Note: the PDK is modified. The flow below ran on IHP SG13G2 with a modified .lib file, in which the cells' delays, pin capacitances and power were randomly rescaled. The results are therefore not those of the original IHP SG13G2. The other PDK files (.lef, .gds, wire RC) are unchanged.

==> src/rtl/launch_command_parser_if.sv <==
// Command/result bundle between the keyboard-side source and the launch command parser.
// The master drives decoded characters; the slave returns committed launch settings.
interface launch_command_parser_if;
  logic [7:0] input_character;
  logic       input_made;
  logic [7:0] velocity;
  logic [7:0] angle;
  logic       fire;
  logic       busy;
  logic [1:0] mode;
  logic [9:0] entry_value;
  logic       cmd_error;

  modport master (
    output input_character, input_made,
    input  velocity, angle, fire, busy, mode, entry_value, cmd_error
  );

  modport slave (
    input  input_character, input_made,
    output velocity, angle, fire, busy, mode, entry_value, cmd_error
  );
endinterface

==> src/rtl/launch_command_parser.sv <==
// Parses typed V/A/digit/Enter/F commands into velocity and angle settings plus a rate-limited fire.
// Optional macro ANGLE_CLAMP_EN limits committed angles to 180 degrees instead of 255.
module launch_command_parser #(
  parameter int unsigned COOLDOWN_CYCLES = 32'd50_000_000,
  parameter logic [7:0]  VEL_RESET       = 8'd0,
  parameter logic [7:0]  ANG_RESET       = 8'd90
) (
  input logic                     clock,
  input logic                     reset,
  launch_command_parser_if.slave  cmd_if
);

  typedef enum logic [1:0] {StIdle = 2'b00, StVel = 2'b01, StAng = 2'b10} state_e;

  // A zero cooldown degenerates to "never busy" rather than wrapping the counter.
  localparam logic [31:0] CoolLoad = (COOLDOWN_CYCLES == 0) ? 32'd0 : COOLDOWN_CYCLES - 32'd1;

`ifdef ANGLE_CLAMP_EN
  localparam logic [9:0] AngMax = 10'd180;
`else
  localparam logic [9:0] AngMax = 10'd255;
`endif

  state_e      state_q, state_d;
  logic [9:0]  acc_q, acc_d;
  logic [1:0]  cnt_q, cnt_d;
  logic [7:0]  vel_q, vel_d;
  logic [7:0]  ang_q, ang_d;
  logic        fire_q, fire_d;
  logic        err_q, err_d;
  logic [31:0] cool_q, cool_d;

  logic [7:0] ch;
  logic       is_vel, is_ang, is_digit, is_enter, is_bs, is_fire, busy;
  logic [7:0] clamp_vel, clamp_ang;

  assign ch       = cmd_if.input_character;
  assign is_vel   = cmd_if.input_made && (ch == 8'h56 || ch == 8'h76);
  assign is_ang   = cmd_if.input_made && (ch == 8'h41 || ch == 8'h61);
  assign is_digit = cmd_if.input_made && (ch >= 8'h30) && (ch <= 8'h39);
  assign is_enter = cmd_if.input_made && (ch == 8'h0D);
  assign is_bs    = cmd_if.input_made && (ch == 8'h08);
  assign is_fire  = cmd_if.input_made && (ch == 8'h46 || ch == 8'h66);
  assign busy     = (cool_q != 32'd0);

  assign clamp_vel = (acc_q > 10'd255) ? 8'd255 : acc_q[7:0];
  assign clamp_ang = (acc_q > AngMax) ? AngMax[7:0] : acc_q[7:0];

  // State register and datapath registers
  always_ff @(posedge clock) begin
    if (reset) begin
      state_q <= StIdle;
      acc_q   <= 10'd0;
      cnt_q   <= 2'd0;
      vel_q   <= VEL_RESET;
      ang_q   <= ANG_RESET;
      fire_q  <= 1'b0;
      err_q   <= 1'b0;
      cool_q  <= 32'd0;
    end else begin
      state_q <= state_d;
      acc_q   <= acc_d;
      cnt_q   <= cnt_d;
      vel_q   <= vel_d;
      ang_q   <= ang_d;
      fire_q  <= fire_d;
      err_q   <= err_d;
      cool_q  <= cool_d;
    end
  end

  // Next-state logic
  always_comb begin
    state_d = state_q;
    if (is_vel) begin
      state_d = StVel;
    end else if (is_ang) begin
      state_d = StAng;
    end else if (is_enter) begin
      state_d = StIdle;
    end
  end

  // Datapath next values; the cooldown counter runs independently of the command FSM.
  always_comb begin
    acc_d  = acc_q;
    cnt_d  = cnt_q;
    vel_d  = vel_q;
    ang_d  = ang_q;
    fire_d = 1'b0;
    err_d  = 1'b0;
    cool_d = busy ? cool_q - 32'd1 : cool_q;
    if (is_vel || is_ang || is_bs) begin
      acc_d = 10'd0;
      cnt_d = 2'd0;
    end else if (is_digit) begin
      if (state_q != StIdle && cnt_q != 2'd3) begin
        acc_d = acc_q * 10'd10 + {6'd0, ch[3:0]};
        cnt_d = cnt_q + 2'd1;
      end else begin
        err_d = 1'b1;
      end
    end else if (is_enter && state_q != StIdle) begin
      acc_d = 10'd0;
      cnt_d = 2'd0;
      if (cnt_q == 2'd0) begin
        err_d = 1'b1;
      end else if (state_q == StVel) begin
        vel_d = clamp_vel;
      end else begin
        ang_d = clamp_ang;
      end
    end else if (is_fire) begin
      if (state_q == StIdle && !busy) begin
        fire_d = 1'b1;
        cool_d = CoolLoad;
      end else begin
        err_d = 1'b1;
      end
    end
  end

  // Outputs
  always_comb begin
    cmd_if.mode        = state_q;
    cmd_if.velocity    = vel_q;
    cmd_if.angle       = ang_q;
    cmd_if.entry_value = acc_q;
    cmd_if.fire        = fire_q;
    cmd_if.cmd_error   = err_q;
    cmd_if.busy        = busy;
  end

endmodule

==> src/flat_wrapper.sv <==
// flat-port wrapper written by rule: the top's interface ports become plain ports
module launch_command_parser_flat 
#(
  parameter int unsigned COOLDOWN_CYCLES = 32'd50_000_000,
  parameter logic [7:0]  VEL_RESET       = 8'd0,
  parameter logic [7:0]  ANG_RESET       = 8'd90
)
  (clock, reset, cmd_if_input_character, cmd_if_input_made, cmd_if_velocity, cmd_if_angle, cmd_if_fire, cmd_if_busy, cmd_if_mode, cmd_if_entry_value, cmd_if_cmd_error);
  launch_command_parser_if cmd_if_i ();
  input logic clock;
  input logic reset;
  input wire logic [$bits(cmd_if_i.input_character)-1:0] cmd_if_input_character;
  input wire logic [$bits(cmd_if_i.input_made)-1:0] cmd_if_input_made;
  output wire logic [$bits(cmd_if_i.velocity)-1:0] cmd_if_velocity;
  output wire logic [$bits(cmd_if_i.angle)-1:0] cmd_if_angle;
  output wire logic [$bits(cmd_if_i.fire)-1:0] cmd_if_fire;
  output wire logic [$bits(cmd_if_i.busy)-1:0] cmd_if_busy;
  output wire logic [$bits(cmd_if_i.mode)-1:0] cmd_if_mode;
  output wire logic [$bits(cmd_if_i.entry_value)-1:0] cmd_if_entry_value;
  output wire logic [$bits(cmd_if_i.cmd_error)-1:0] cmd_if_cmd_error;
  assign cmd_if_i.input_character = cmd_if_input_character;
  assign cmd_if_i.input_made = cmd_if_input_made;
  assign cmd_if_velocity = cmd_if_i.velocity;
  assign cmd_if_angle = cmd_if_i.angle;
  assign cmd_if_fire = cmd_if_i.fire;
  assign cmd_if_busy = cmd_if_i.busy;
  assign cmd_if_mode = cmd_if_i.mode;
  assign cmd_if_entry_value = cmd_if_i.entry_value;
  assign cmd_if_cmd_error = cmd_if_i.cmd_error;
  launch_command_parser #(.COOLDOWN_CYCLES(COOLDOWN_CYCLES), .VEL_RESET(VEL_RESET), .ANG_RESET(ANG_RESET)) u_core (.clock(clock), .reset(reset), .cmd_if(cmd_if_i));
endmodule
==> config.mk <==
export PLATFORM = ihp-sg13g2
export DESIGN_NAME = launch_command_parser_flat
export DESIGN_NICKNAME = d
export VERILOG_FILES = /design/src/rtl/launch_command_parser_if.sv /design/src/rtl/launch_command_parser.sv /design/src/flat_wrapper.sv
export SDC_FILE = /design/constraint.sdc
export NUM_CORES = 1
export LEC_CHECK = 0
export BUFFER_PORTS_ARGS = -buffer_cell sg13g2_buf_4
export CORE_MARGIN = 22
export CORE_UTILIZATION = 40
export DETAILED_ROUTE_END_ITERATION = 8
export LIB_FILES = /design/modified/sg13g2_stdcell_typ_1p20V_25C.lib
export PLACE_DENSITY_LB_ADDON = 0.3
export SLEW_MARGIN = 20
export SYNTH_ARGS = -nofsm -noshare
export SYNTH_HDL_FRONTEND = slang
export SYNTH_SLANG_ARGS = --single-unit
==> constraint.sdc <==
create_clock -name clock -period 2 [get_ports clock]
set_input_delay 0.1 -clock clock [delete_from_list [all_inputs] [get_ports clock]]
set_output_delay 0.1 -clock clock [all_outputs]
set_load 0.02 [all_outputs]
==> ihp-sg13g2_excerpts/config.mk <==
# Excerpt of ihp-sg13g2/config.mk
# The design's config.mk overrides what is set with ?=.
export DONT_USE_CELLS += \
sg13g2_lgcp_1 \
sg13g2_sighold \
sg13g2_slgcp_1 \
sg13g2_dfrbp_2
export CORE_MARGIN ?= 17.5
export PLACE_DENSITY ?= 0.65
export MIN_ROUTING_LAYER    ?= Metal2
export MAX_ROUTING_LAYER    ?= Metal5
==> ihp-sg13g2_excerpts/tech.lef <==
# Excerpt of ihp-sg13g2/lef/sg13g2_tech.lef
LAYER Metal2
  TYPE ROUTING ;
  DIRECTION VERTICAL ;
  PITCH 0.48 ;
  WIDTH 0.20 ;
END Metal2
LAYER Metal3
  TYPE ROUTING ;
  DIRECTION HORIZONTAL ;
  PITCH 0.42 ;
  WIDTH 0.20 ;
END Metal3
LAYER Metal4
  TYPE ROUTING ;
  DIRECTION VERTICAL ;
  PITCH 0.48 ;
  WIDTH 0.20 ;
END Metal4
LAYER Metal5
  TYPE ROUTING ;
  DIRECTION HORIZONTAL ;
  PITCH 0.42 ;
  WIDTH 0.20 ;
END Metal5
# Excerpt of ihp-sg13g2/lef/sg13g2_stdcell.lef
SITE CoreSite
  CLASS CORE ;
  SIZE 0.48 BY 3.78 ;
END CoreSite
==> ihp-sg13g2_excerpts/setRC.tcl <==
# Excerpt of ihp-sg13g2/setRC.tcl
# Resistance in kohm and capacitance in pF, per um of wire. Final timing uses extracted values instead.
set_layer_rc -layer Metal2 -resistance 2.53519E-03 -capacitance 1.69121E-04
set_layer_rc -layer Metal3 -resistance 1.54329E-03 -capacitance 1.82832E-04
set_layer_rc -layer Metal4 -resistance 6.31424E-04 -capacitance 1.66454E-04
set_layer_rc -layer Metal5 -resistance 6.84051E-04 -capacitance 8.57431E-05
set_wire_rc -signal -resistance 2.07259E-03 -capacitance 1.73072E-04
set_wire_rc -clock -resistance 2.48603E-03 -capacitance 1.44812E-04
==> ihp-sg13g2_excerpts/modified/cells.lib <==
/* modified .lib (not the original values) */
/* Excerpt of the modified library that the flow read. Cells: for some kinds of gate, the type with
   the most total area after synthesis of run 1. Some cells of the worst setup path after synthesis
   of run 1 are included. Delay tables are given for some arcs of that path, cut to the rows and
   columns near its slews and loads. Of an arc's conditions, only those that set its delay on the
   path are kept. Further tables are examples, with their first few index points only. Other cells,
   attributes and tables are omitted. */
/* /design/modified/sg13g2_stdcell_typ_1p20V_25C.lib (modified) */
library (sg13g2_stdcell_typ_1p20V_25C) {
  delay_model : table_lookup;
  capacitive_load_unit (1,pf);
  leakage_power_unit : "1pW";
  time_unit : "1ns";
  voltage_unit : "1V";
  nom_voltage : 1.2;
  power_lut_template (POWER_7x7ds1) {
    variable_1 : input_transition_time;
    variable_2 : total_output_net_capacitance;
  }
  lu_table_template (TIMING_DELAY_7x7ds1) {
    variable_1 : input_net_transition;
    variable_2 : total_output_net_capacitance;
  }
  power_lut_template (passive_POWER_7x1ds1) {
    variable_1 : input_transition_time;
  }
  cell (sg13g2_a21oi_1) {
    area : 9.072;
    cell_leakage_power : 133.938;
    pin (Y) {
      direction : "output";
      function : "!((A1*A2)+B1)";
      max_capacitance : 0.3;
      timing () {
        related_pin : "A1";
        timing_sense : negative_unate;
        timing_type : combinational;
        cell_rise (TIMING_DELAY_7x7ds1) {
          index_1 ("0.0186, 0.0966, 0.174");
          index_2 ("0.001, 0.0234");
          values ( \
            "0.0492557, 0.187638", \
            "0.0762802, 0.22172", \
            "0.0910734, 0.250375" \
          );
        }
      }
    }
    pin (A1) {
      direction : "input";
      capacitance : 0.00295364;
      rise_capacitance : 0.0029262;
      fall_capacitance : 0.00298108;
    }
    pin (A2) {
      direction : "input";
      capacitance : 0.0029885;
      rise_capacitance : 0.0030339;
      fall_capacitance : 0.0029431;
    }
    pin (B1) {
      direction : "input";
      capacitance : 0.00282072;
      rise_capacitance : 0.00288982;
      fall_capacitance : 0.00275163;
    }
  }
  cell (sg13g2_and2_1) {
    area : 9.072;
    cell_leakage_power : 111.464;
    pin (X) {
      direction : "output";
      function : "(A*B)";
      max_capacitance : 0.3;
    }
    pin (A) {
      direction : "input";
      capacitance : 0.00251713;
      rise_capacitance : 0.00251893;
      fall_capacitance : 0.00251533;
    }
    pin (B) {
      direction : "input";
      capacitance : 0.00251076;
      rise_capacitance : 0.0025636;
      fall_capacitance : 0.00245791;
    }
  }
  cell (sg13g2_and4_1) {
    area : 14.5152;
    pin (X) {
      direction : "output";
      function : "(A*B*C*D)";
      max_capacitance : 0.3;
      timing () {
        related_pin : "C";
        timing_sense : positive_unate;
        timing_type : combinational;
        cell_rise (TIMING_DELAY_7x7ds1) {
          index_1 ("0.0966, 0.174, 0.3294");
          index_2 ("0.001, 0.0234");
          values ( \
            "0.118069, 0.178192", \
            "0.133604, 0.194553", \
            "0.158062, 0.221286" \
          );
        }
      }
    }
    pin (A) {
      direction : "input";
      capacitance : 0.00234607;
      rise_capacitance : 0.00233284;
      fall_capacitance : 0.00235931;
    }
    pin (B) {
      direction : "input";
      capacitance : 0.00247083;
      rise_capacitance : 0.00250496;
      fall_capacitance : 0.0024367;
    }
    pin (C) {
      direction : "input";
      capacitance : 0.00246628;
      rise_capacitance : 0.00250962;
      fall_capacitance : 0.00242294;
    }
    pin (D) {
      direction : "input";
      capacitance : 0.00247416;
      rise_capacitance : 0.00252685;
      fall_capacitance : 0.00242146;
    }
  }
  cell (sg13g2_buf_1) {
    area : 7.2576;
    cell_leakage_power : 119.142;
    pin (X) {
      direction : "output";
      function : "A";
      max_capacitance : 0.3;
    }
    pin (A) {
      direction : "input";
      capacitance : 0.00258026;
      rise_capacitance : 0.00261371;
      fall_capacitance : 0.00254682;
    }
  }
  cell (sg13g2_buf_2) {
    area : 9.072;
    pin (X) {
      direction : "output";
      function : "A";
      max_capacitance : 0.6;
      timing () {
        related_pin : "A";
        timing_sense : positive_unate;
        timing_type : combinational;
        cell_rise (TIMING_DELAY_7x7ds1) {
          index_1 ("0.0186, 0.0966");
          index_2 ("0.001, 0.0468");
          values ( \
            "0.0667213, 0.15018", \
            "0.111275, 0.19602" \
          );
        }
      }
    }
    pin (A) {
      direction : "input";
      capacitance : 0.00298596;
      rise_capacitance : 0.00303582;
      fall_capacitance : 0.00293609;
    }
  }
  cell (sg13g2_dfrbpq_1) {
    area : 48.9888;
    cell_leakage_power : 474.78;
    pin (Q) {
      direction : "output";
      function : "IQ";
      max_capacitance : 0.3;
      timing () {
        related_pin : "CLK";
        timing_sense : non_unate;
        timing_type : rising_edge;
        cell_fall (TIMING_DELAY_7x7ds1) {
          index_1 ("0.0186, 0.0966");
          index_2 ("0.001, 0.0234, 0.039, 0.0648");
          values ( \
            "0.145028, 0.196571, 0.229107, 0.282807", \
            "0.18038, 0.232042, 0.264707, 0.318379" \
          );
        }
      }
    }
    pin (CLK) {
      direction : "input";
      capacitance : 0.00279738;
      rise_capacitance : 0.00299904;
      fall_capacitance : 0.0025621;
      internal_power () {
        rise_power (passive_POWER_7x1ds1) {
          index_1 ("0.0186, 0.0966");
          values ( \
            "0.0174539, 0.0168436" \
          );
        }
      }
    }
    pin (D) {
      direction : "input";
      capacitance : 0.00143382;
      rise_capacitance : 0.00142363;
      fall_capacitance : 0.00144402;
    }
    pin (RESET_B) {
      direction : "input";
      capacitance : 0.00513753;
      rise_capacitance : 0.00514756;
      fall_capacitance : 0.00512916;
    }
    ff (IQ,IQN) {
      clear : "RESET_B'";
      clocked_on : "CLK";
      next_state : "D";
    }
  }
  cell (sg13g2_inv_1) {
    area : 5.4432;
    cell_leakage_power : 85.6844;
    pin (Y) {
      direction : "output";
      function : "!(A)";
      max_capacitance : 0.3;
      timing () {
        related_pin : "A";
        timing_sense : negative_unate;
        timing_type : combinational;
        cell_rise (TIMING_DELAY_7x7ds1) {
          index_1 ("0.0186, 0.0966");
          index_2 ("0.001, 0.0234");
          values ( \
            "0.0189195, 0.0781051", \
            "0.0366467, 0.117189" \
          );
        }
      }
    }
    pin (A) {
      direction : "input";
      capacitance : 0.00324022;
      rise_capacitance : 0.0032987;
      fall_capacitance : 0.00318175;
    }
  }
  cell (sg13g2_mux2_1) {
    area : 18.144;
    cell_leakage_power : 283.29;
    pin (X) {
      direction : "output";
      function : "(!S*A0)+(S*A1)";
      max_capacitance : 0.3;
      timing () {
        related_pin : "S";
        timing_sense : negative_unate;
        timing_type : combinational;
        when : "(A0 * !A1)";
        cell_fall (TIMING_DELAY_7x7ds1) {
          index_1 ("0.0186, 0.0966");
          index_2 ("0.001, 0.0234, 0.039");
          values ( \
            "0.151082, 0.223106, 0.262484", \
            "0.187471, 0.259417, 0.298928" \
          );
        }
      }
    }
    pin (A0) {
      direction : "input";
      capacitance : 0.00417083;
      rise_capacitance : 0.00423451;
      fall_capacitance : 0.00410712;
    }
    pin (A1) {
      direction : "input";
      capacitance : 0.00432692;
      rise_capacitance : 0.00439035;
      fall_capacitance : 0.00426348;
    }
    pin (S) {
      direction : "input";
      capacitance : 0.00757546;
      rise_capacitance : 0.00764488;
      fall_capacitance : 0.00750604;
    }
  }
  cell (sg13g2_nand2_1) {
    area : 7.2576;
    cell_leakage_power : 108.869;
    pin (Y) {
      direction : "output";
      function : "!(A*B)";
      max_capacitance : 0.3;
    }
    pin (A) {
      direction : "input";
      capacitance : 0.00392486;
      rise_capacitance : 0.00398159;
      fall_capacitance : 0.00386814;
    }
    pin (B) {
      direction : "input";
      capacitance : 0.00405024;
      rise_capacitance : 0.0042106;
      fall_capacitance : 0.00388987;
    }
  }
  cell (sg13g2_nand3_1) {
    area : 9.072;
    pin (Y) {
      direction : "output";
      function : "!(A*B*C)";
      max_capacitance : 0.3;
      timing () {
        related_pin : "A";
        timing_sense : negative_unate;
        timing_type : combinational;
        cell_fall (TIMING_DELAY_7x7ds1) {
          index_1 ("0.0186, 0.0966, 0.174");
          index_2 ("0.001, 0.0234");
          values ( \
            "0.0333865, 0.136985", \
            "0.0527597, 0.164982", \
            "0.0650812, 0.19177" \
          );
        }
      }
    }
    pin (A) {
      direction : "input";
      capacitance : 0.00391649;
      rise_capacitance : 0.00396541;
      fall_capacitance : 0.00386757;
    }
    pin (B) {
      direction : "input";
      capacitance : 0.00409291;
      rise_capacitance : 0.00423628;
      fall_capacitance : 0.00394954;
    }
    pin (C) {
      direction : "input";
      capacitance : 0.00405167;
      rise_capacitance : 0.00421634;
      fall_capacitance : 0.003887;
    }
  }
  cell (sg13g2_nor2_1) {
    area : 7.2576;
    cell_leakage_power : 113.605;
    pin (Y) {
      direction : "output";
      function : "!(A+B)";
      max_capacitance : 0.3;
    }
    pin (A) {
      direction : "input";
      capacitance : 0.00434817;
      rise_capacitance : 0.00430742;
      fall_capacitance : 0.00438893;
    }
    pin (B) {
      direction : "input";
      capacitance : 0.00417426;
      rise_capacitance : 0.00427966;
      fall_capacitance : 0.00406884;
    }
  }
  cell (sg13g2_nor3_2) {
    area : 16.3296;
    pin (Y) {
      direction : "output";
      function : "!(A+B+C)";
      max_capacitance : 0.6;
      timing () {
        related_pin : "B";
        timing_sense : negative_unate;
        timing_type : combinational;
        cell_rise (TIMING_DELAY_7x7ds1) {
          index_1 ("0.0186, 0.0966");
          index_2 ("0.001, 0.0468, 0.078");
          values ( \
            "0.0711673, 0.296335, 0.44731", \
            "0.098168, 0.328337, 0.479908" \
          );
        }
      }
    }
    pin (A) {
      direction : "input";
      capacitance : 0.00823636;
      rise_capacitance : 0.00814229;
      fall_capacitance : 0.00833042;
    }
    pin (B) {
      direction : "input";
      capacitance : 0.00822507;
      rise_capacitance : 0.00822271;
      fall_capacitance : 0.00822742;
    }
    pin (C) {
      direction : "input";
      capacitance : 0.00796775;
      rise_capacitance : 0.0082127;
      fall_capacitance : 0.00772277;
    }
  }
  cell (sg13g2_nor4_2) {
    area : 21.7728;
    pin (Y) {
      direction : "output";
      function : "!(A+B+C+D)";
      max_capacitance : 0.6;
      timing () {
        related_pin : "A";
        timing_sense : negative_unate;
        timing_type : combinational;
        cell_rise (TIMING_DELAY_7x7ds1) {
          index_1 ("0.0186, 0.0966");
          index_2 ("0.001, 0.0468, 0.078");
          values ( \
            "0.122324, 0.424725, 0.627543", \
            "0.150326, 0.453332, 0.656878" \
          );
        }
      }
    }
    pin (A) {
      direction : "input";
      capacitance : 0.0082352;
      rise_capacitance : 0.00814006;
      fall_capacitance : 0.00833032;
    }
    pin (B) {
      direction : "input";
      capacitance : 0.00817554;
      rise_capacitance : 0.00815073;
      fall_capacitance : 0.00820033;
    }
    pin (C) {
      direction : "input";
      capacitance : 0.00811105;
      rise_capacitance : 0.00815121;
      fall_capacitance : 0.00807088;
    }
    pin (D) {
      direction : "input";
      capacitance : 0.00791358;
      rise_capacitance : 0.00817771;
      fall_capacitance : 0.00764944;
    }
  }
  cell (sg13g2_o21ai_1) {
    area : 9.072;
    cell_leakage_power : 125.374;
    pin (Y) {
      direction : "output";
      function : "!((A1+A2)*B1)";
      max_capacitance : 0.3;
      timing () {
        related_pin : "A1";
        timing_sense : negative_unate;
        timing_type : combinational;
        cell_rise (TIMING_DELAY_7x7ds1) {
          index_1 ("0.0186, 0.0966");
          index_2 ("0.001, 0.0234");
          values ( \
            "0.0481259, 0.161011", \
            "0.0686508, 0.184343" \
          );
        }
      }
      internal_power () {
        related_pin : "B1";
        rise_power (POWER_7x7ds1) {
          index_1 ("0.0186, 0.0966, 0.174");
          index_2 ("0.001, 0.0234, 0.039");
          values ( \
            "0.00177792, 0.00231708, 0.00230907", \
            "0.00161691, 0.00206929, 0.0021102", \
            "0.00177258, 0.00191743, 0.00206058" \
          );
        }
      }
    }
    pin (A1) {
      direction : "input";
      capacitance : 0.00505732;
      rise_capacitance : 0.00519627;
      fall_capacitance : 0.00491838;
    }
    pin (A2) {
      direction : "input";
      capacitance : 0.0050109;
      rise_capacitance : 0.00529131;
      fall_capacitance : 0.00473049;
    }
    pin (B1) {
      direction : "input";
      capacitance : 0.00481445;
      rise_capacitance : 0.00494943;
      fall_capacitance : 0.00467946;
    }
  }
  cell (sg13g2_or3_1) {
    area : 12.7008;
    cell_leakage_power : 125.581;
    pin (X) {
      direction : "output";
      function : "(A+B+C)";
      max_capacitance : 0.3;
      timing () {
        related_pin : "A";
        timing_sense : positive_unate;
        timing_type : combinational;
        cell_rise (TIMING_DELAY_7x7ds1) {
          index_1 ("0.0186, 0.0966");
          index_2 ("0.001, 0.0234");
          values ( \
            "0.0587463, 0.120299", \
            "0.0959522, 0.157864" \
          );
        }
      }
    }
    pin (A) {
      direction : "input";
      capacitance : 0.00293148;
      rise_capacitance : 0.00294344;
      fall_capacitance : 0.00291954;
    }
    pin (B) {
      direction : "input";
      capacitance : 0.00285622;
      rise_capacitance : 0.00289775;
      fall_capacitance : 0.00281469;
    }
    pin (C) {
      direction : "input";
      capacitance : 0.00271548;
      rise_capacitance : 0.00282431;
      fall_capacitance : 0.00260666;
    }
  }
  cell (sg13g2_tiehi) {
    area : 7.2576;
    cell_leakage_power : 79.5506;
    pin (L_HI) {
      direction : "output";
      function : "1";
    }
  }
  cell (sg13g2_xnor2_1) {
    area : 14.5152;
    cell_leakage_power : 192.819;
    pin (Y) {
      direction : "output";
      function : "!(A^B)";
      max_capacitance : 0.3;
      timing () {
        related_pin : "A";
        timing_sense : non_unate;
        timing_type : combinational;
        cell_rise (TIMING_DELAY_7x7ds1) {
          index_1 ("0.0186, 0.0966");
          index_2 ("0.001, 0.0234");
          values ( \
            "0.055484, 0.190143", \
            "0.0835766, 0.222955" \
          );
        }
      }
      internal_power () {
        related_pin : "B";
        rise_power (POWER_7x7ds1) {
          index_1 ("0.0186, 0.0966, 0.174");
          index_2 ("0.001, 0.0234, 0.039");
          values ( \
            "0.00978423, 0.00974357, 0.00952159", \
            "0.00936949, 0.0095634, 0.00951628", \
            "0.00937635, 0.00958054, 0.00951291" \
          );
        }
      }
    }
    pin (A) {
      direction : "input";
      capacitance : 0.00601532;
      rise_capacitance : 0.00605083;
      fall_capacitance : 0.0059798;
    }
    pin (B) {
      direction : "input";
      capacitance : 0.00544449;
      rise_capacitance : 0.00546728;
      fall_capacitance : 0.0054217;
    }
  }
}
The following results are with the modified .lib, not the original.
### After elaboration in Yosys (flattened, before gate mapping)

Cells that the tools add are included.

* bits in registers: 64
* bits in latches: 0
* RAM bits: 0
* ROM bits: 0
* output and inout bits: 31
* memories: 0

* $add $sub $neg: 3
* multiply operators: 1
* div/mod/pow operators: 0
* order comparisons: 3
* equality and inequality tests: 11
* shift-type cells: 0
* muxes and demuxes: 23
* bitwise gates (word level): 5
* reduce and logical (&&, ||, !) cells: 29

Operators with widths (number)
* $mux 32: 6
* $eq 8x7->1 const B: 6
* $reduce_bool 32->1: 1
* $sub 32x1->32 const B: 1
* $mux 10: 3
* $eq 8x4->1 const B: 2
* $add 10x4->10: 1
* $gt 10x8->1 const B: 1
* $logic_and 1x1->1: 10
* $mul 10x3->9 const B: 1
* $mux 2: 5
* $reduce_and 5->1: 2
* $ge 8x6->1 const B: 1
* $le 8x6->1 const B: 1
* $mux 1: 8
* $mux 8: 1
* $reduce_bool 2->1: 3
* $logic_or 1x1->1: 5
* $not 1->1: 5
* $reduce_or 5->1: 1
* $logic_not 2->1: 2
* $ne 2x2->1 const B: 2
* $reduce_or 2->1: 2
* $reduce_bool 3->1: 1
* other kinds (4): 4

### Depth between registers and ports, before layout

Gate-level depths: netlist of run 1.

* depth in word-level cells: 8
* gate-level depth with buffers: 11

### Worst setup path before layout of run 1

No wires, ideal clock.

* kind: register to register
* start: register u_core.cool_q[0]
* end: register u_core.cool_q[30]
* arrival: 1378 ps
* data required time: 1881 ps
* slack: 504 ps
* stages on the path, launching flop included: 10
* path buffers: 2
* period minus slack after synthesis: 1496 ps
* cells stage by stage: dfrbpq_1 > nor4_2 > and4_1 > buf_2 > nand3_1 > buf_4 > nor3_2 > nor2b_2 > mux2_1 > nor2b_1

* cells in the longest elaborated chain, start to end: 8
* elaborated cells between the ends (all ways): 10
* those cells by class: 1 x add/sub; 6 x mux; 3 x reduce/logical

RTL lines
* start, declared: line launch_command_parser.sv:31 `logic [31:0] cool_q, cool_d;`
* start signal, assigned: line launch_command_parser.sv:68 `cool_q <= cool_d;`
* parallel branches: the longest is 7 deep, another holds $sub 32x1->32
* $mux 32 *: line launch_command_parser.sv:93 `if (is_vel || is_ang || is_bs) begin`

Mark *: on every way between the ends.
A chain may end at the register's enable or synchronous reset.

### Worst setup path after layout of run 1

* start: input port cmd_if_input_character[6]
* end: register u_core.vel_q[6], in the netlist u_core.cmd_if.velocity[6]

* cells in the longest elaborated chain, start to end: 7
* elaborated cells between the ends (all ways): 22
* those cells by class: 2 x order compare; 6 x eq/ne; 2 x bitwise; 12 x reduce/logical

RTL lines
* start, declared: line flat_wrapper.sv:12 `input wire logic [$bits(cmd_if_i.input_character)-1:0] cmd_if_input_character;`
* parallel branches: the longest is 6 deep, another holds $ge 8x6->1
* $reduce_and 5->1 (no source line) *
* end signal, assigned: line launch_command_parser.sv:64 `vel_q <= vel_d;`
* end, declared: line launch_command_parser.sv:27 `logic [7:0] vel_q, vel_d;`

Marks and branches as above.

### Use of the excerpt's cells after synthesis of run 1

Instances and area
* dfrbpq_1: number 64, area of all instances 3135.3 um^2
* xnor2_1: number 31, area of all instances 450.0 um^2
* o21ai_1: number 46, area of all instances 417.3 um^2
* nor2_1: number 48, area of all instances 348.4 um^2
* nand2_1: number 30, area of all instances 217.7 um^2
* a21oi_1: number 21, area of all instances 190.5 um^2
* buf_1: number 15, area of all instances 108.9 um^2
* buf_2: number 12, area of all instances 108.9 um^2
* nor4_2: number 5, area of all instances 108.9 um^2
* inv_1: number 14, area of all instances 76.2 um^2
* mux2_1: number 4, area of all instances 72.6 um^2
* nand3_1: number 8, area of all instances 72.6 um^2
* nor3_2: number 4, area of all instances 65.3 um^2
* and2_1: number 7, area of all instances 63.5 um^2
* or3_1: number 5, area of all instances 63.5 um^2
* and4_1: number 2, area of all instances 29.0 um^2
* tiehi: number 1, area of all instances 7.3 um^2
* types not in the excerpt (18): number 130, area of all instances 1456.6 um^2
* all cells: number 447, area of all instances 6992.4 um^2

### Cell delays on the worst setup path before layout of run 1

No wires, ideal clock.

* kind: register to register
* clock arrival at the launching flip-flop: 0.0000 ns

Arcs
* dfrbpq_1: pins CLK->Q, edges rise->fall, slew at the input 0.0000 ns, output load 0.0286 pF, cell delay 0.1990 ns
* nor4_2: pins A->Y, edges fall->rise, slew at the input 0.0885 ns, output load 0.0105 pF, cell delay 0.2105 ns
* and4_1: pins C->X, edges rise->rise, slew at the input 0.1670 ns, output load 0.0030 pF, cell delay 0.1377 ns
* buf_2: pins A->X, edges rise->rise, slew at the input 0.0293 ns, output load 0.0204 pF, cell delay 0.1083 ns
* nand3_1: pins A->Y, edges rise->fall, slew at the input 0.0632 ns, output load 0.0040 pF, cell delay 0.0592 ns
* buf_4: pins A->X, edges fall->fall, slew at the input 0.0593 ns, output load 0.0374 pF, cell delay 0.1278 ns
* nor3_2: pins B->Y, edges fall->rise, slew at the input 0.0523 ns, output load 0.0094 pF, cell delay 0.1243 ns
* nor2b_2: pins B_N->Y, edges rise->rise, slew at the input 0.1145 ns, output load 0.0076 pF, cell delay 0.1563 ns
* mux2_1: pins S->X, edges rise->fall, slew at the input 0.0623 ns, output load 0.0032 pF, cell delay 0.1785 ns
* nor2b_1: pins B_N->Y, edges fall->fall, slew at the input 0.0394 ns, output load 0.0014 pF, cell delay 0.0758 ns

* arrival: 1.3776 ns
* data required time: 1.8812 ns
* slack: 0.5036 ns

The following results are with the modified .lib, not the original.
==> impl_results.md, run 1 <==
- Ports: 42
- Sw frac: 18.3%
- Synthesis-to-layout area growth: 20.8%
- DR iter-0 viols: 167
- Slew Limit Headroom: 86.1%
- Critical path class: in2reg
- Antenna fix cells: 0
- Die height: 176 um
- Setup_tns: 0 ps
- Max-fanout violation count: 1
- Hpwl dp: between 9 and 10 mm
- R2r startpoint: u_core.cool_q[0]
- Antenna Nets Post-Route: 0
- Max clock buf depth: 2
- Seq/Total Area, Yosys: 44.8%
- Final-layout fill cell count: 1029
- Gpl congestion: 0.484
- DR vias/cell: 5.67
- Maximum VDD drop: approximately 0.016 V
- CTS buffer count: 17
- CP startpoint: cmd_if_input_character[6]
- Cells after Synth: 447
- Share of layout cells above drive strength 1: 13.8%
- Initial antenna violation count: 0
- Flop pwr share: 65.4%
- Max Slew Vio Count: 0
- Die area: 0.0311 mm^2
- Vias in the first global route: 3343
- FP Rows: 34
- Metal2 Wirelength: between 6 and 7 mm
- GRT overflow: 0
- FMAX: between 500 and 600 MHz
- Post-CTS Setup Inserts: 0
- Max_cap viols: 0
- Mapped Avg Cell Area: ~16 um^2
- H-tree depth: 4
- Detailed Routing Iterations Pass 1: 4
- Run status: complete, but fails checks
- Core box area: 0.0170 mm^2
- Port Buffers: 41
- Drt wl/cell: 21.8 um
- Post-cts resize count: 0
- Worst-skew pair later-pin latency: between 400 and 500 ps
- Failing checks: fanout limit
- Worst-Margin Slew: between 300 and 400 ps
- Flops & latches, synth: 64
- Worst setup SP type: input pin
- WP data arrival: roughly 2000 ps
- Skew final: 6.53 ps
- Initial Utilization: between 40% and 50%
- Hold/Removal Path Class: in2reg
- Metal3 wire length: 5.54 mm
- Final net count: 587
- Ys Warns: 1
- R2R depth: 8
- Clock root cell: buf_4
- Sw power: 922 uW
- CTS Sinks: 64
- CTS clock-pin slew for the worst setup and hold paths: ~40 ps
- Post-Layout Cell Count: 574
- Total placed cells including tap cells: 550
- Comb pwr share: 16.2%
- Critical Path RT: 2300 ps
- Clk pwr share: ~18%
- CTS tree: built
- Prevailing post-synth register cell: dfrbpq_1
- WL final: ~13 mm
- Total number of vias: 3252
- Distinct cell type count after synthesis: 35
- DR DRC count: 0
- Final hold viol count: 0
- HP Start: cmd_if_input_character[4]
- Min Clock Period, post-route: 1700 ps
- Period utilisation layout: 85.2%
- Post-Syn Area: 0.00699 mm^2
- Die Wd: 176 um
- N_taps: 0
- R2R Setup Slk: 350 ps
- Internal: 4.11 mW
- Largest driver fanout on the critical path: 8
- CP Capture Point: u_core.cmd_if.velocity[6]
- Pwr dens: 596 mW/mm^2
- Total GRT Usage: 5.64%
- Most frequent cells in the layout: dfrbpq_1 (64), tiehi (64), nor2_1 (48), o21ai_1 (46), buf_4 (45)
- First-pass GRT wire length: 20.1 mm
- WL Metal4: 236 um
- FF-to-FF End: u_core.cool_q[30]
- Final setup violation count: 0
- Largest net degree at the start of global routing: 17
- RSZ-0062 raised after global routing: false
- Critical Path End Type: register
- P_leak: 748 nW
## cells in the mapped netlist (4+ instances only)
master | number | area [um^2]
a21oi_1 | 21 | 191
nor3_2 | 4 | 65.3
nand2b_1 | 12 | 109
o21ai_1 | 46 | 417
or2_1 | 6 | 54.4
nor2_1 | 48 | 348
nor2b_1 | 16 | 145
nor4_2 | 5 | 109
mux2_1 | 4 | 72.6
nor3_1 | 34 | 308
nand3_1 | 8 | 72.6
nand2_1 | 30 | 218
xor2_1 | 14 | 203
buf_1 | 15 | 109
buf_2 | 12 | 109
nand3b_1 | 8 | 102
a21o_1 | 5 | 63.5
buf_4 | 5 | 72.6
dfrbpq_1 | 64 | 3140
a22oi_1 | 9 | 97.6
or3_1 | 5 | 63.5
and2_1 | 7 | 63.5
inv_1 | 14 | 76.2
xnor2_1 | 31 | 450
buf_8 | 4 | 94.3
## how the worst min path moves through the flow
stage	end	slack [ps]	cells after the start
global route	u_core.cmd_if.cmd_error	50	5
global placement	u_core.cool_q[31]	260	2
floorplan	u_core.cool_q[31]	250	2
detailed placement	u_core.cmd_if.entry_value[9]	270	2
CTS	u_core.cmd_if.mode[1]	40	5
finish	u_core.cmd_if.cmd_error	60	5
## area by class of cell
| class | count | area, um^2 | share of cell area, % |
|---|---|---|---|
| Sequential cell | 64 | 3140 | 37.1 |
| Timing Repair Buffer | 83 | 987 | 11.7 |
| Tie cell | 64 | 464 | 5.50 |
| Clock buffer | 17 | 392 | 4.64 |
| Multi-Input combinational cell | 332 | 3390 | 40.1 |
| Inverter | 14 | 76.2 | 0.902 |
## cell families after synthesis
kind of cell    Yosys count  share of synthesized area, %
compound gates           83                          11.4
xor+xnor                 45                          9.34
buf+inv                  50                          6.59
flops                    64                          44.8
mux                       4                          1.04
other cells               1                         0.104
simple gates            200                          26.7
## stage by stage
stage	cell area, um^2	hold WS [ps]	worst slack (ps)	total power [mW]	util, %
floorplan	7450	250	504	4.03	-
CTS	8440	42.7	267	5.07	49.8
detailed placement	7940	270	290	4.14	46.8
finish	8440	58.4	295	5.04	49.8
global placement	7940	263	362	4.12	46.8
global route	8440	47.2	165	5.22	49.8
## sequential cells by signal (all words and copies together), names as in the netlist
| register | flops |
|---|---|
| u_core.cmd_if.entry_value | 10 |
| u_core.cnt_q | 2 |
| u_core.cmd_if.velocity | 8 |
| u_core.cool_q | 32 |
| u_core.cmd_if.fire | 1 |
| u_core.cmd_if.angle | 8 |
| u_core.cmd_if.mode | 2 |
| u_core.cmd_if.cmd_error | 1 |
## power by group through the flow
stage               Combinational (mW)  Sequential (mW)  Clock [mW]
floorplan                        0.732             3.30           0
global placement                 0.797             3.32           0
detailed placement               0.811             3.33           0
CTS                              0.822             3.29       0.955
global route                     0.900             3.30        1.01
finish                           0.817             3.29       0.927
## timing repair
action,4_1_cts,5_1_grt
hold buffers,7,0
hold endpoints to repair,5,0
setup endpoints to repair,0,0
## routing by layer
layer	vias to the layer above	GRT usage [%]	share of wire [%]
Metal3	63	9.17	44
Metal5	-	0	0.088
Metal2	1439	13.9	54
Metal1	1748	-	-
Metal4	2	0	1.9
## critical path: stages
cell,delay [ps]
dlygate4sd3_1,440
buf_4,110
nand2b_1,80
nor4_2,150
nand4_1,340
nor2_1,230
nand3b_1,310
nor3_1,180
nor3_1,70
(Power assumes the default switching activity.)
==> run 2, diff against run 1 <==
- BUFFER_PORTS_ARGS: -buffer_cell sg13g2_buf_4 -> unset
- DONT_BUFFER_PORTS: unset -> 1
- GPL_ROUTABILITY_DRIVEN: unset -> 1
The following results are with the modified .lib, not the original.
==> impl_results.md, run 2 (synthesis results as in run 1) <==
- Total GRT Usage: 5.74% (was 5.64%)
- GRT overflow: 0 (unchanged)
- Max Slew Vio Count: 0 (unchanged)
- Final setup margin: 225 ps (was 295 ps)
- N_taps: 0 (unchanged)
- Worst-Margin Slew: 512 ps (was 349 ps)
- Pwr dens: 631 mW/mm^2 (was 596 mW/mm^2)
- WP data arrival: 2080 ps (was 2010 ps)
- Hold/Removal Path Class: in2reg (unchanged)
- Hold Path End: u_core.cnt_q[1] (was u_core.cmd_if.cmd_error)
- Worst-case hold slack: 34.8 ps (was 58.4 ps)
- Port Buffers: 0 (was 41)
- Layout Utilization: 46.8% (was 49.8%)
- Die area: 0.0311 mm^2 (unchanged)
- Hold path depth: 4 (was 5)
- Die Wd: 176 um (unchanged)
- Core box area: 0.0170 mm^2 (unchanged)
- DR vias/cell: 5.73 (was 5.67)
- FF/Latch Area: 0.00314 mm^2 (unchanged)
- Run status: complete, but fails checks (unchanged)
- Crit path cell chain: dlygate4sd3_1, nand2b_1, dlygate4sd3_1, nor3_1, and2_1, nand4_1, buf_2, o21ai_1 (was dlygate4sd3_1, buf_4, nand2b_1, nor4_2, nand4_1, nor2_1, nand3b_1, nor3_1, nor3_1)
- Pre-CTS setup slack: 302 ps (was 290 ps)
- Worst-skew pair later-pin latency: 420 ps (about the same)
- Most frequent cells in the layout: dfrbpq_1 (64), tiehi (64), nor2_1 (48), o21ai_1 (46), nor3_1 (34) (was dfrbpq_1 (64), tiehi (64), nor2_1 (48), o21ai_1 (46), buf_4 (45))
- Total number of vias: 3085 (was 3252)
- Antenna Nets Post-Route: 0 (unchanged)
- Maximum VDD drop: 0.00619 V (was 0.0155 V)
- WL final: 12.5 mm (about the same)
- Die height: 176 um (unchanged)
- HP Start: cmd_if_input_character[4] (unchanged)
- R2r startpoint: u_core.cool_q[18] (was u_core.cool_q[0])
- Final hold viol count: 0 (unchanged)
- CTS buffer count: 17 (unchanged)
- Share of layout cells above drive strength 1: 7.25% (was 13.8%)
- FP Rows: 34 (unchanged)
- First-pass GRT wire length: 20.1 mm (about the same)
- Final net count: 551 (was 587)
- DR iter-0 viols: 189 (was 167)
- CTS Sinks: 64 (unchanged)
- Critical Path End Type: register (unchanged)
- RSZ-0062 raised after global routing: false (unchanged)
- Hpwl dp: 9.38 mm (was 9.62 mm)
- Initial Utilization: 41.2% (unchanged)
- H-tree depth: 4 (unchanged)
- Slowest CP cell: dlygate4sd3_1 (unchanged)
- Synthesis-to-layout area growth: 13.6% (was 20.8%)
- Setup_tns: 0 ps (unchanged)
- Max clock buf depth: 2 (unchanged)
- Critical Path RT: 2300 ps (about the same)
- Max-fanout violation count: 1 (unchanged)
- Min Clock Period, post-route: 1770 ps (was 1700 ps)
- Detailed Routing Iterations Pass 1: 4 (unchanged)
- R2R depth: 7 (was 8)
- Max_cap viols: 0 (unchanged)
- Post-CTS Setup Inserts: 0 (unchanged)
- DR DRC count: 0 (unchanged)
- Gpl congestion: 0.495 (was 0.484)
- Critical path class: in2reg (unchanged)
- Final setup violation count: 0 (unchanged)
- R2R Setup Slk: 290 ps (was 350 ps)
- Delay of the slowest critical-path stage: 470 ps (was 440 ps)
- FF-to-FF End: u_core.cool_q[4] (was u_core.cool_q[30])
- CTS clock-pin slew for the worst setup and hold paths: 40 ps (about the same)
- Initial antenna violation count: 0 (unchanged)
- Drt wl/cell: 23.2 um (was 21.8 um)
- Slew Limit Headroom: 79.6% (was 86.1%)
- P_leak: 795 nW (was 748 nW)
- Most flops, register: u_core.cool_q (unchanged)
- Largest net degree at the start of global routing: 24 (was 17)
- Failing checks: fanout limit (unchanged)
- Skew final: 4.12 ps (was 6.53 ps)
- Max reg flops: 32 (unchanged)
- Ports: 42 (unchanged)
- Period utilisation layout: 88.7% (was 85.2%)
- Antenna fix cells: 0 (unchanged)
- Vias in the first global route: 3182 (was 3343)
- CTS tree: built (unchanged)
- Largest driver fanout on the critical path: 7 (was 8)
- Clock root cell: buf_4 (unchanged)
- Area of the multi-input gates: 0.00339 mm^2 (unchanged)
- FMAX: 563 MHz (was 587 MHz)
- Crit-path most repeated cell: dlygate4sd3_1 (was nor3_1)
- Worst setup SP type: input pin (unchanged)
- Final-layout fill cell count: 1008 (was 1029)
## run 2: power breakdown
part	internal, mW	switching [mW]	total [mW]
sequential	3.15	0.137	3.29
combinational	0.380	0.421	0.801
clock	0.567	0.356	0.924
## run 2: what timing repair did
action | CTS | global route
hold buffers | 15 | 0
setup endpoints to repair | 0 | 0
hold endpoints to repair | 38 | 0
resized for setup | 0 | 0
## run 2: worst max-delay path, delay by kind of cell
kind,cells,cell delay (ps)
and+or+nand+nor,4,730
AOI/OAI and AO/OA,1,50
buffers and inverters,3,1190
## run 2: area by class of cell
class	instances	share of cell area [%]
repair buffers	47	6.12
inverters	14	0.959
flip-flops and latches	64	39.5
clock buffers	17	4.93
multi-input cells	332	42.7
tie cells	64	5.85
## run 2: metrics by stage
stage	cells	cell area [um^2]	power (mW)
3_5_place_dp	503	7280	4.10
2_1_floorplan	510	7450	4.03
6_report	538	7940	5.02
3_3_place_gp	503	7280	4.09
4_1_cts	535	7920	5.04
5_1_grt	538	7940	5.20
## run 2: worst max-delay path by stage
| stage | startpoint | endpoint | slack (ps) |
|---|---|---|---|
| finish | cmd_if_input_character[6] | u_core.cool_q[4] | 230 |
| global route | u_core.cool_q[18] | u_core.cool_q[2] | 120 |
| CTS | cmd_if_input_character[6] | u_core.cmd_if.cmd_error | 240 |
| detailed placement | u_core.cool_q[18] | u_core.cool_q[25] | 300 |
| global placement | u_core.cool_q[18] | u_core.cool_q[19] | 340 |
| floorplan | u_core.cool_q[0] | u_core.cool_q[30] | 500 |
## run 2: metal layers
layer	up-vias	wire length (um)	global-route usage, %
Metal3	57	5580	9.19
Metal5	-	0	0
Metal1	1672	-	-
Metal4	0	329	0.0879
Metal2	1356	6590	14.3
==> run 3, diff against run 2 <==
- CORE_ASPECT_RATIO: unset -> 1.25
The following results are with the modified .lib, not the original.
==> impl_results.md, run 3 (synthesis results as in run 1) <==
- Run status: complete, but fails checks (unchanged)
- Failing checks: fanout limit (unchanged)
- Delay of the slowest critical-path stage: 230 ps (was 470 ps)
- Synthesis-to-layout area growth: 18.3% (was 13.6%)
- Slew Limit Headroom: 88.2% (was 79.6%)
- Antenna Nets Post-Route: 0 (unchanged)
- Crit path cell chain: nor4_2, and4_1, nand3_1, buf_1, nor3_2, nor2b_2, mux2_1, nor2b_1 (was dlygate4sd3_1, nand2b_1, dlygate4sd3_1, nor3_1, and2_1, nand4_1, buf_2, o21ai_1)
- Critical Path RT: 2270 ps (was 2300 ps)
- First-pass GRT wire length: 20.1 mm (about the same)
- Max_cap viols: 0 (unchanged)
- Hold Path End: u_core.cmd_if.entry_value[2] (was u_core.cnt_q[1])
- R2R Setup Slk: 320 ps (was 290 ps)
- Largest driver fanout on the critical path: 5 (was 7)
- Skew final: 6.22 ps (was 4.12 ps)
- R2r startpoint: u_core.cool_q[0] (was u_core.cool_q[18])
- DR DRC count: 0 (unchanged)
- Clock root cell: buf_8 (was buf_4)
- Gpl congestion: 0.512 (was 0.495)
- Hold/Removal Path Class: in2reg (unchanged)
- N_taps: 0 (unchanged)
- Maximum VDD drop: 0.00520 V (was 0.00619 V)
- CTS tree: built (unchanged)
- GRT overflow: 0 (unchanged)
- Most flops, register: u_core.cool_q (unchanged)
- Post-Layout Cell Count: 540 (was 538)
- Final hold viol count: 0 (unchanged)
- Total placed cells including tap cells: 509 (was 503)
- Final setup violation count: 0 (unchanged)
- DR iter-0 viols: 166 (was 189)
- Die area: 0.0311 mm^2 (about the same)
- Slowest CP cell: dfrbpq_1 (was dlygate4sd3_1)
- Worst-Margin Slew: 296 ps (was 512 ps)
- HP Start: cmd_if_input_character[1] (was cmd_if_input_character[4])
- Initial antenna violation count: 0 (unchanged)
- Die height: 192 um (was 176 um)
- Antenna fix cells: 0 (unchanged)
- Port Buffers: 0 (unchanged)
- Max Slew Vio Count: 0 (unchanged)
- Min Clock Period, post-route: 1680 ps (was 1770 ps)
- H-tree depth: 4 (unchanged)
- Vias in the first global route: 3171 (was 3182)
- Ports: 42 (unchanged)
- FP Rows: 38 (was 34)
- Most frequent cells in the layout: dfrbpq_1 (64), tiehi (64), nor2_1 (48), o21ai_1 (46), buf_1 (37) (was dfrbpq_1 (64), tiehi (64), nor2_1 (48), o21ai_1 (46), nor3_1 (34))
- Total GRT Usage: 5.74% (about the same)
- DR vias/cell: 5.80 (was 5.73)
- Final-layout fill cell count: 994 (was 1008)
- Largest net degree at the start of global routing: 24 (unchanged)
- Layout Utilization: 48.8% (was 46.8%)
- CTS Sinks: 64 (unchanged)
- Setup_tns: 0 ps (unchanged)
- Core box area: 0.0170 mm^2 (about the same)
- WL final: 12.6 mm (was 12.5 mm)
- Drt wl/cell: 23.3 um (was 23.2 um)
- Hpwl dp: 9.67 mm (was 9.38 mm)
- P_leak: 775 nW (was 795 nW)
- R2R depth: 8 (was 7)
- Worst setup SP type: register (was input pin)
- Pwr dens: 688 mW/mm^2 (was 631 mW/mm^2)
- Total power: 5.69 mW (was 5.02 mW)
- Share of layout cells above drive strength 1: 6.48% (was 7.25%)
- Max-fanout violation count: 1 (unchanged)
- Critical path class: reg2reg (was in2reg)
- Initial Utilization: 41.2% (about the same)
- Die Wd: 162 um (was 176 um)
- Critical Path End Type: register (unchanged)
- RSZ-0062 raised after global routing: false (unchanged)
- Max reg flops: 32 (unchanged)
- Max clock buf depth: 2 (unchanged)
- CTS clock-pin slew for the worst setup and hold paths: 30 ps (was 40 ps)
- Period utilisation layout: 83.9% (was 88.7%)
- Total number of vias: 3133 (was 3085)
- FMAX: 596 MHz (was 563 MHz)
- Worst-skew pair later-pin latency: 380 ps (was 420 ps)
- FF-to-FF End: u_core.cool_q[30] (was u_core.cool_q[4])
- Final net count: 553 (was 551)
- CTS buffer count: 17 (unchanged)
- WP data arrival: 1950 ps (was 2080 ps)
- Hold path depth: 5 (was 4)
- Detailed Routing Iterations Pass 1: 4 (unchanged)
[run 3: cell type report]
type                       instances  area (um^2)  area share, %
timing repair buffer              49          457           5.53
tie                               64          464           5.62
clock buffer                      17          749           9.06
inverter                          14         76.2          0.921
sequential                        64         3140           37.9
multi-input combinational        332         3390           41.0
[run 3: through the flow]
step | cell area [um^2] | setup WS (ps) | hold slack (ps)
CTS | 8250 | 285 | 1.75
finish | 8270 | 322 | 20.1
floorplan | 7450 | 504 | 250
global route | 8270 | 219 | 11.0
detailed placement | 7320 | 321 | 180
global placement | 7320 | 351 | 180
[run 3: metal layers]
layer   GRT usage, %  routed length (um)
Metal5             0                   0
Metal4        0.0294                 349
Metal3          8.27                4920
Metal2          15.5                7300
[run 3: worst max-delay path: cells and delay by family, from the launching register on]
family | cells | cell delay [ps]
AND/OR/NAND/NOR | 6 | 960
flip-flops | 1 | 230
buffers and inverters | 1 | 200
multiplexers | 1 | 180
[run 3: what timing repair did]
action                                  in CTS  in global routing
hold buffers                                11                  0
endpoints found under the setup margin       0                  0
hold endpoints to repair                    32                  0
gates resized for setup                      0                  0
setup buffers                                0                  0
[run 3: power breakdown]
group / switching [mW] / internal, mW / total (mW)
clock network: 0.468 / 1.12 / 1.59
logic: 0.424 / 0.380 / 0.804
registers: 0.135 / 3.16 / 3.29
total: 1.03 / 4.66 / 5.69
[run 3: worst max-delay path by stage]
stage | startpoint | slack (ps) | depth (start not counted) | endpoint
after floorplan | u_core.cool_q[0] | 500 | 9 | u_core.cool_q[30]
after detailed placement | u_core.cool_q[0] | 320 | 8 | u_core.cool_q[30]
after CTS | u_core.cool_q[0] | 280 | 8 | u_core.cool_q[30]
final | u_core.cool_q[0] | 320 | 8 | u_core.cool_q[30]
after global placement | u_core.cool_q[0] | 350 | 8 | u_core.cool_q[30]
after global routing | u_core.cool_q[0] | 220 | 8 | u_core.cool_q[25]
